### src/rtl/axi_10g_ethernet_0_fifo_pkg.sv
// Shared definitions for the 10G packet FIFO: RAM word layout, tkeep packing helpers,
// and the write-side FSM encoding.
package axi_10g_ethernet_0_fifo_pkg;

  localparam int WORD_W   = 68;
  localparam int DATA_LSB = 0;
  localparam int DATA_MSB = 63;
  localparam int KEEP_LSB = 64;
  localparam int KEEP_MSB = 66;
  localparam int LAST_BIT = 67;

  typedef enum logic [1:0] {
    WR_IDLE  = 2'd0,
    WR_FRAME = 2'd1,
    WR_DROP  = 2'd2
  } wr_state_t;

  // Index of the highest set byte enable; tkeep is contiguous from bit 0.
  function automatic logic [2:0] keep_enc(input logic [7:0] keep);
    keep_enc = 3'd0;
    for (int i = 0; i < 8; i++) begin
      if (keep[i]) keep_enc = 3'(i);
    end
  endfunction

  function automatic logic [7:0] keep_dec(input logic [2:0] enc);
    keep_dec = 8'((9'd2 << enc) - 9'd1);
  endfunction

endpackage

### src/rtl/axi_10g_ethernet_0_fifo_out_skid.sv
// Two-entry output skid buffer between the RAM read port and m_axis; head word stays
// put until popped so the AXI stream is stable under back-pressure.
module axi_10g_ethernet_0_fifo_out_skid
  import axi_10g_ethernet_0_fifo_pkg::*;
(
  input  logic              clk,
  input  logic              sreset,
  input  logic              i_push,
  input  logic [WORD_W-1:0] i_data,
  input  logic              i_pop,
  output logic [WORD_W-1:0] o_data,
  output logic              o_valid,
  output logic [1:0]        o_count
);

  logic [WORD_W-1:0] r_word [2];
  logic              r_wr_idx;
  logic              r_rd_idx;
  logic [1:0]        r_count;

  always_ff @(posedge clk) begin
    if (sreset) begin
      r_wr_idx <= 1'b0;
      r_rd_idx <= 1'b0;
      r_count  <= 2'd0;
    end else begin
      if (i_push) r_wr_idx <= ~r_wr_idx;
      if (i_pop)  r_rd_idx <= ~r_rd_idx;
      r_count <= r_count + 2'(i_push) - 2'(i_pop);
    end
  end

  always_ff @(posedge clk) begin
    if (i_push) r_word[r_wr_idx] <= i_data;
  end

  assign o_data  = r_word[r_rd_idx];
  assign o_valid = (r_count != 2'd0);
  assign o_count = r_count;

endmodule

### src/rtl/axi_10g_ethernet_0_pkt_fifo_ctrl.sv
// Store-and-forward packet FIFO controller for the 10G MAC RX path: writes beats into an
// external 68-bit RAM, commits good frames, rewinds bad/overflowing ones, replays on m_axis.
module axi_10g_ethernet_0_pkt_fifo_ctrl
  import axi_10g_ethernet_0_fifo_pkg::*;
#(
  parameter int ADDR_WIDTH = 9
) (
  input  logic                  clk,
  input  logic                  sreset,
  input  logic [63:0]           s_axis_tdata,
  input  logic [7:0]            s_axis_tkeep,
  input  logic                  s_axis_tvalid,
  input  logic                  s_axis_tlast,
  input  logic                  s_axis_tuser,
  output logic                  s_axis_tready,
  output logic [63:0]           m_axis_tdata,
  output logic [7:0]            m_axis_tkeep,
  output logic                  m_axis_tvalid,
  output logic                  m_axis_tlast,
  input  logic                  m_axis_tready,
  output logic [ADDR_WIDTH-1:0] ram_wr_addr,
  output logic [WORD_W-1:0]     ram_data_in,
  output logic                  ram_wr_allow,
  output logic [ADDR_WIDTH-1:0] ram_rd_addr,
  output logic                  ram_rd_allow,
  input  logic [WORD_W-1:0]     ram_data_out,
  output logic [ADDR_WIDTH-1:0] frames_stored,
  output logic [15:0]           drop_count
);

  function automatic logic [15:0] sat_inc16(input logic [15:0] v);
    sat_inc16 = (v == 16'hFFFF) ? v : v + 16'd1;
  endfunction

  wr_state_t             r_state, w_state_nxt;
  logic [ADDR_WIDTH-1:0] r_wr_ptr, w_wr_ptr_nxt, w_wr_ptr_inc;
  logic [ADDR_WIDTH-1:0] r_wr_start, w_wr_start_nxt;
  logic [ADDR_WIDTH-1:0] r_wr_start_d1, r_wr_start_vis;
  logic [ADDR_WIDTH-1:0] r_rd_ptr;
  logic [ADDR_WIDTH-1:0] r_frames;
  logic [15:0]           r_drops;
  logic                  r_ram_wr_allow;
  logic [ADDR_WIDTH-1:0] r_ram_wr_addr;
  logic [WORD_W-1:0]     r_ram_wr_data;
  logic                  r_rd_pend;

  logic              w_beat, w_full, w_do_write, w_commit, w_drop;
  logic              w_rd_issue, w_pop, w_last_pop;
  logic [WORD_W-1:0] w_head;
  logic              w_head_vld;
  logic [1:0]        w_skid_cnt;
  logic [2:0]        w_occ_next;

  assign s_axis_tready = !sreset;
  assign w_beat        = s_axis_tvalid & s_axis_tready;
  assign w_wr_ptr_inc  = r_wr_ptr + 1'b1;
  // One word is always kept free so full and empty stay distinguishable.
  assign w_full        = (w_wr_ptr_inc == r_rd_ptr);

  always_comb begin
    w_state_nxt    = r_state;
    w_wr_ptr_nxt   = r_wr_ptr;
    w_wr_start_nxt = r_wr_start;
    w_do_write     = 1'b0;
    w_commit       = 1'b0;
    w_drop         = 1'b0;
    if (w_beat) begin
      case (r_state)
        WR_IDLE, WR_FRAME: begin
          if (w_full) begin
            w_wr_ptr_nxt = r_wr_start;
            if (s_axis_tlast) begin
              w_drop      = 1'b1;
              w_state_nxt = WR_IDLE;
            end else begin
              w_state_nxt = WR_DROP;
            end
          end else begin
            w_do_write   = 1'b1;
            w_wr_ptr_nxt = w_wr_ptr_inc;
            if (s_axis_tlast) begin
              w_state_nxt = WR_IDLE;
              if (s_axis_tuser) begin
                w_wr_ptr_nxt = r_wr_start;
                w_drop       = 1'b1;
              end else begin
                w_wr_start_nxt = w_wr_ptr_inc;
                w_commit       = 1'b1;
              end
            end else begin
              w_state_nxt = WR_FRAME;
            end
          end
        end
        WR_DROP: begin
          if (s_axis_tlast) begin
            w_drop      = 1'b1;
            w_state_nxt = WR_IDLE;
          end
        end
        default: w_state_nxt = WR_IDLE;
      endcase
    end
  end

  // Read issue: occupancy counts the word returning next cycle and the pop happening now,
  // which lets a single-cycle RAM read sustain one beat per cycle.
  assign w_pop      = w_head_vld & m_axis_tready;
  assign w_last_pop = w_pop & w_head[LAST_BIT];
  assign w_occ_next = 3'(w_skid_cnt) + 3'(r_rd_pend) - 3'(w_pop);
  assign w_rd_issue = !sreset && (r_rd_ptr != r_wr_start_vis) && (w_occ_next < 3'd2);

  // Stage p0 -> p1: beat accepted, RAM write request and pointer updates registered.
  always_ff @(posedge clk) begin
    if (sreset) begin
      r_state        <= WR_IDLE;
      r_wr_ptr       <= '0;
      r_wr_start     <= '0;
      r_wr_start_d1  <= '0;
      r_wr_start_vis <= '0;
      r_rd_ptr       <= '0;
      r_rd_pend      <= 1'b0;
      r_ram_wr_allow <= 1'b0;
      r_ram_wr_addr  <= '0;
      r_frames       <= '0;
      r_drops        <= '0;
    end else begin
      r_state    <= w_state_nxt;
      r_wr_ptr   <= w_wr_ptr_nxt;
      r_wr_start <= w_wr_start_nxt;
      // Commit reaches the read side only after the RAM's own two-stage write pipe.
      r_wr_start_d1  <= r_wr_start;
      r_wr_start_vis <= r_wr_start_d1;
      if (w_rd_issue) r_rd_ptr <= r_rd_ptr + 1'b1;
      r_rd_pend      <= w_rd_issue;
      r_ram_wr_allow <= w_do_write;
      if (w_do_write) r_ram_wr_addr <= r_wr_ptr;
      if (w_drop) r_drops <= sat_inc16(r_drops);
      if (w_commit && !w_last_pop)      r_frames <= r_frames + 1'b1;
      else if (!w_commit && w_last_pop) r_frames <= r_frames - 1'b1;
    end
  end

  always_ff @(posedge clk) begin
    if (w_do_write) r_ram_wr_data <= {s_axis_tlast, keep_enc(s_axis_tkeep), s_axis_tdata};
  end

  // Stage p2 -> p3: RAM read word lands in the skid buffer that drives m_axis.
  axi_10g_ethernet_0_fifo_out_skid u_skid (
    .clk     (clk),
    .sreset  (sreset),
    .i_push  (r_rd_pend),
    .i_data  (ram_data_out),
    .i_pop   (w_pop),
    .o_data  (w_head),
    .o_valid (w_head_vld),
    .o_count (w_skid_cnt)
  );

  assign ram_wr_allow  = r_ram_wr_allow;
  assign ram_wr_addr   = r_ram_wr_addr;
  assign ram_data_in   = r_ram_wr_allow ? r_ram_wr_data : '0;
  assign ram_rd_addr   = r_rd_ptr;
  assign ram_rd_allow  = w_rd_issue;
  assign m_axis_tvalid = w_head_vld;
  assign m_axis_tdata  = w_head_vld ? w_head[DATA_MSB:DATA_LSB] : '0;
  assign m_axis_tkeep  = w_head_vld ? keep_dec(w_head[KEEP_MSB:KEEP_LSB]) : '0;
  assign m_axis_tlast  = w_head_vld & w_head[LAST_BIT];
  assign frames_stored = r_frames;
  assign drop_count    = r_drops;

endmodule

### config.mk
export PLATFORM = ihp-sg13g2
export DESIGN_NAME = axi_10g_ethernet_0_pkt_fifo_ctrl
export DESIGN_NICKNAME = d
export VERILOG_FILES = /design/src/rtl/axi_10g_ethernet_0_fifo_pkg.sv /design/src/rtl/axi_10g_ethernet_0_fifo_out_skid.sv /design/src/rtl/axi_10g_ethernet_0_pkt_fifo_ctrl.sv
export SDC_FILE = /design/constraint.sdc
export NUM_CORES = 1
export LEC_CHECK = 0
export BUFFER_PORTS_ARGS = -buffer_cell sg13g2_buf_2
export CAP_MARGIN = 20
export CORE_MARGIN = 24
export CORE_UTILIZATION = 50
export CTS_BUF_LIST = sg13g2_buf_16
export CTS_CLUSTER_DIAMETER = 200
export DETAILED_ROUTE_END_ITERATION = 16
export PLACE_DENSITY = 0.76
export SLEW_MARGIN = 20
export SYNTH_ARGS = -nofsm -noshare
export SYNTH_HDL_FRONTEND = slang
export SYNTH_SLANG_ARGS = --single-unit
### constraint.sdc
create_clock -name clk -period 3.4 [get_ports clk]
set_clock_uncertainty 0.1 [all_clocks]
set_input_delay 0.34 -clock clk [delete_from_list [all_inputs] [get_ports clk]]
set_output_delay 0.34 -clock clk [all_outputs]
set_load 0.03 [all_outputs]
==> results.md, run 1 <==
* FF-to-FF setup slack at 0.89 ns
* Syn-to-layout area delta at 27.89%
* VDD IR max at 5.555 mV
* Post-CTS setup buffer count at 0
* DR iter-0 viols at 559
* Final period util at 73.91%
* Pre-CTS WS at 0.9009 ns
* P per Cell Area at 341.3 nW/µm²
* Die footprint at 74670 µm²
* CP max FO at 8
* Total CTS buffers at 46
* Largest register FFs at 136
* Core region area at 49360 µm²
* Layout cell share with drive strength beyond 1 at 20.26%
* DIE WIDTH at 273.3 µm
* Crit path kind: flip-flop to flip-flop
* Vias in the first global route at 10770
* Synth Register Bits at 292
* Biggest register: u_skid.r_word
* Hold Slack at 0.1551 ns
* Worst Setup Start Kind: flip-flop
* Clock latency on the worst-skew pair at 0.26 ns
* Netlist cell types at 36
* Critical Path, Cell by Cell: buf_1, nand4_1, or2_1, mux2_1, a221oi_1, and2_1, nor2_1, buf_2, buf_2, buf_1, mux2_1
* Avg Synthesized Cell Area at 20.02 µm²
* Ports at 334
* Delay of the slowest critical-path stage at 0.30 ns
* CTS Sinks at 292
* P_leak at 1286 nW
* Initial Utilization at 51.40%
* Yosys warnings at 1
* Cells after DPL at 1890
* Global Route Usage Sum at 8.984%
* GPL Wtd Cong at 0.5316
* Root Buffer: buf_16
* Antenna violations before repair at 0
* Overall Power at 11.07 mW
* WP data required at 3.44 ns
* Rows at 58
* Total congestion overflow at 0
* Tap cells at 0
* Max-fanout violation count at 0
* Hold/Removal Path Class: flip-flop to flip-flop
* Cell count of the worst reg-to-reg path at 11
* DR WL/cell at 27.09 µm
* Final Slew Violations at 0
* Die height at 273.3 µm
* Slew Limit Headroom at 82.12%
* Via count at 10320
* WP data arrival at 2.56 ns
* Synth Cell Area at 25370 µm²
* Sequential share of the synthesized area at 56.39%
* Post_cts resized at 0
* Port Buf Inserts at 332
* Post-DP HPWL at 42440 µm
* Final hold vios at 0
* Final setup viols at 0
* Total wire length at 52550 µm
* RSZ-0062 raised after global routing: no
* ANT cells at 0
* CTS HTree Levels at 3
* Final WS setup at 0.8872 ns
* Highest clock rate at 0.3980 GHz
* Layout Cells excl Fill at 1940
* Via density per instance at 5.320
* Cells after Synth at 1267
* Clock transition at the registers of the reported paths at 0.02 ns
* Status: finished clean
* Hold path depth at 1
* Post-CTS Hold Buffers at 0
* # nets final at 2084
* Worst-Margin Slew at 0.4484 ns
* First-pass GRT wire length at 77730 µm
* Final ANT Viol Nets at 0
* Clock buffer depth at 3
* Tmin final at 2.513 ns
* Largest net degree at the start of global routing at 9
* Max cap viols at 0
* CTS tree: built
* DR pass1 iterations at 4
* DRC violations left at 0
* Setup TNS at 0 ns
* CP endpoint kind: flip-flop
* Crit-path slowest cell: nor2_1
==> per-layer routing <==
metal / up-vias / GRT usage, % / wire length [µm]
Metal1: 5547 / - / -
Metal2: 4631 / 24.05 / 30810
Metal3: 143 / 12.99 / 20670
Metal4: 0 / 0.06385 / 1069
Metal5: - / 0 / 0
==> report_power, final <==
part	switching, mW	total (mW)	internal (mW)
logic	0.737	1.59	0.857
clock network	1.01	3.11	2.10
registers	0.346	6.37	6.02
==> critical path: cells and delay by family (launching register included) <==
kind / cells / cell delay (ns)
muxes: 2 / 0.34
and+or+nand+nor: 4 / 0.89
AOI/OAI and AO/OA: 1 / 0.09
buffers and inverters: 4 / 0.75
DFF: 1 / 0.21
==> per-stage QoR <==
stage / cell area, µm² / util [%]
2_1_floorplan: 27480 / -
3_3_place_gp: 30210 / 61.21
3_5_place_dp: 30210 / 61.21
4_1_cts: 32450 / 65.74
5_1_grt: 32450 / 65.74
6_report: 32450 / 65.74
==> layout by cell type, fill, tap and decap left out, types with 28 or more instances in the layout <==
master	count
buf_1	104
tiehi	292
buf_16	49
nor2b_1	32
dfrbpq_1	292
nand2_1	100
nand2b_1	82
buf_2	334
nand3_1	28
nor2_1	58
and2_1	79
a21oi_1	99
mux2_1	222
xnor2_1	28
==> cells in the mapped netlist, drive strengths merged <==
cell	n	area, µm²
tiehi	1	7.258
and4	6	87.09
nand3b	9	114.3
a22oi	5	54.24
buf	106	1054
nor2	59	431.8
o21ai	15	136.1
a221oi	2	29.03
nand2	100	725.8
xnor2	28	406.4
or4	2	29.03
or2	4	36.29
or3	4	52.62
nor2b	32	290.3
dfrbpq	292	14300
nand2b	82	743.9
and3	3	38.10
and2	79	716.7
nand4	20	217.7
inv	23	125.2
mux2	222	4028
nor3	12	130.6
xor2	17	246.8
a21oi	102	941.7
nor4	7	76.20
nand3	28	254.0
a21o	7	90.72
==> area by class of cell <==
type	instances	area, µm²
inverters	23	125.2
tie cells	292	2119
repair buffers	438	3785
clock buffers	49	2223
clock inverters	1	10.89
fillers	2342	16910
flip-flops and latches	292	14300
multi-input cells	845	9878
==> worst paths after layout <==
check	from	end
setup / recovery	r_wr_ptr[2]	r_ram_wr_data[41]
hold / removal	r_wr_start_d1[5]	r_wr_start_vis[5]
setup reg to reg	r_wr_ptr[2]	r_ram_wr_data[41]
hold reg to reg	r_wr_start_d1[5]	r_wr_start_vis[5]
==> logic make-up (layout without fill, tap and decap cells) <==
logic type	Yosys count	in the layout	synth area share (%)
AOI/OAI and AO/OA	131	131	4.934
xor gates and xnor gates	45	45	2.575
buffers and inverters	129	511	4.649
DFF	292	292	56.39
muxes	222	222	15.88
other	1	292	0.02861
and+or+nand+nor	447	447	15.55
(Power assumes the default switching activity.)
==> run 2, diff against run 1 <==
--- a/config.mk
+++ b/config.mk
@@ -12,7 +12,7 @@
 export CTS_BUF_LIST = sg13g2_buf_16
 export CTS_CLUSTER_DIAMETER = 200
 export DETAILED_ROUTE_END_ITERATION = 16
-export PLACE_DENSITY = 0.76
+export PLACE_DENSITY = 0.79
 export SLEW_MARGIN = 20
 export SYNTH_ARGS = -nofsm -noshare
 export SYNTH_HDL_FRONTEND = slang
==> constraint.sdc (replaced) <==
create_clock -name clk -period 2 [get_ports clk]
set_clock_uncertainty 0.1 [all_clocks]
set_input_delay 0.2 -clock clk [delete_from_list [all_inputs] [get_ports clk]]
set_output_delay 0.2 -clock clk [all_outputs]
set_load 0.03 [all_outputs]
==> results.md, run 2 (same netlist as run 1, synthesis figures left out) <==
* Status: finished clean
* RSZ-0062 raised after global routing: yes
* Slew Limit Headroom at 81.87% (-0.25 points)
* Total congestion overflow at 0 (unchanged)
* Crit path kind: flip-flop to flip-flop
* Largest net degree at the start of global routing at 9 (unchanged)
* Initial Utilization at 51.40% (unchanged)
* Via count at 10910 (+5.7%)
* FF-to-FF setup slack at 0.11 ns (-0.78 ns)
* Biggest register: u_skid.r_word
* First-pass GRT wire length at 82270 µm (+5.8%)
* Total CTS buffers at 46 (unchanged)
* Largest register FFs at 136 (unchanged)
* Die footprint at 74670 µm² (unchanged)
* Reg-to-reg startpoint: r_wr_ptr[0]
* Layout Cells excl Fill at 2021 (+4.2%)
* CTS Sinks at 292 (unchanged)
* Clock latency on the worst-skew pair at 0.26 ns (about the same)
* Total wire length at 56080 µm (+6.7%)
* Cell count of the worst reg-to-reg path at 11 (unchanged)
* Antenna violations before repair at 0 (unchanged)
* Root Buffer: buf_16
* CP max FO at 7 (-1)
* # nets final at 2165 (+3.9%)
* Final setup viols at 0 (unchanged)
* CTS HTree Levels at 3 (unchanged)
* DR pass1 iterations at 5 (+1)
* Hold Slack at 0.03124 ns (-0.1239 ns)
* Highest clock rate at 0.5278 GHz (+33%)
* P per Cell Area at 565.2 nW/µm² (+66%)
* R2r endpoint: r_ram_wr_data[26]
* Commonest non-fill, non-tap cells in the layout: buf_2, tiehi, dfrbpq_1, mux2_1, buf_1
* Cells after DPL at 1921 (+1.6%)
* Die height at 273.3 µm (unchanged)
* Hold/Removal Path Class: primary input to flip-flop
* DR iter-0 viols at 417 (-25%)
* DRC violations left at 0 (unchanged)
* Rows at 58 (unchanged)
* Setup TNS at 0 ns (unchanged)
* Final period util at 94.74% (+21 points)
* WP data arrival at 1.93 ns (-0.63 ns)
* Post-DP HPWL at 44300 µm (+4.4%)
* Final ANT Viol Nets at 0 (unchanged)
* Syn-to-layout area delta at 32.39%
* Worst Setup Start Kind: flip-flop
* Pre-CTS WS at -0.01948 ns (-0.9204 ns)
* Worst setup endpoint: r_ram_wr_data[26]
* Max-fanout violation count at 0 (unchanged)
* DIE WIDTH at 273.3 µm (unchanged)
* Final Slew Violations at 0 (unchanged)
* Crit path from: r_wr_ptr[0]
* DR WL/cell at 27.75 µm (+2.4%)
* CTS tree: built
* WP data required at 2.04 ns (-1.40 ns)
* Port Buf Inserts at 332 (unchanged)
* Clock transition at the registers of the reported paths at 0.02 ns (about the same)
* Final WS setup at 0.1052 ns (-0.7820 ns)
* Layout cell share with drive strength beyond 1 at 20.93% (+0.67 points)
* CP endpoint kind: flip-flop
* Final hold vios at 0 (unchanged)
* VDD IR max at 8.536 mV (+54%)
* Tap cells at 0 (unchanged)
* Vias in the first global route at 11280 (+4.7%)
* Via density per instance at 5.398 (+1.5%)
* Ports at 334 (unchanged)
* Tmin final at 1.895 ns (-0.6180 ns)
* Worst-Margin Slew at 0.4545 ns (+0.006187 ns)
* ANT cells at 0 (unchanged)
* Most common cell after layout, fill and taps aside: buf_2
* Core Util, Final at 68.05% (+2.3 points)
* P_leak at 1236 nW (-3.9%)
* GPL Wtd Cong at 0.5269 (-0.88%)
* Core region area at 49360 µm² (unchanged)
* Clock buffer depth at 3 (unchanged)
* Max cap viols at 0 (unchanged)
* Hold path start: s_axis_tdata[57]
* Global Route Usage Sum at 9.523% (+0.54 points)
[run 2: critical path, stage by stage, from the launching register on]
cell	delay (ns)
dfrbpq_1	0.25
nand3_1	0.17
and4_1	0.14
nor3_1	0.10
a221oi_1	0.10
buf_2	0.11
and2_1	0.08
nor2_1	0.12
buf_8	0.12
buf_4	0.12
buf_1	0.15
mux2_1	0.20
[run 2: layout make-up]
| cell class | instances | area (µm²) |
|---|---|---|
| Fill cell | 2276 | 15770 |
| Inverter | 23 | 125.2 |
| Timing Repair Buffer | 519 | 4906 |
| Tie cell | 292 | 2119 |
| Clock buffer | 49 | 2223 |
| Clock inverter | 1 | 10.89 |
| Multi-Input combinational cell | 845 | 9890 |
| Sequential cell | 292 | 14310 |
[run 2: per-stage QoR]
stage / power, mW / area [µm²]
after global routing: 19.63 / 33590
after detailed placement: 13.63 / 30510
final: 18.98 / 33590
after global placement: 13.47 / 30510
after CTS: 19.04 / 33560
after floorplan: 12.73 / 27480
[run 2: worst min-delay path by stage]
| stage | endpoint | cells past startpoint |
|---|---|---|
| floorplan | r_wr_start_vis[0] | 1 |
| global placement | r_wr_start_vis[2] | 1 |
| detailed placement | r_wr_start_vis[3] | 1 |
| CTS | r_ram_wr_data[42] | 2 |
| global route | r_ram_wr_data[51] | 2 |
| finish | r_ram_wr_data[57] | 2 |
[run 2: power by group]
part / internal, mW / switching (mW)
registers: 10.2 / 0.605
clock network: 3.57 / 1.74
logic: 1.53 / 1.30
[run 2: layer usage]
metal   global-route usage, %  vias to the layer above  wire (µm)
Metal4                 0.1799                        4       1448
Metal3                  13.35                      226      21410
Metal5                      0                        -         19
Metal1                      -                     5721          -
Metal2                  25.91                     4959      33200
[run 2: repair_timing]
action,4_1_cts,5_1_grt
hold buffers,49,0
hold endpoints to repair,53,0
pin swaps,1,1
gates cloned,0,0
setup buffers,1,0
resized for setup,0,12
setup endpoints to repair,1,92
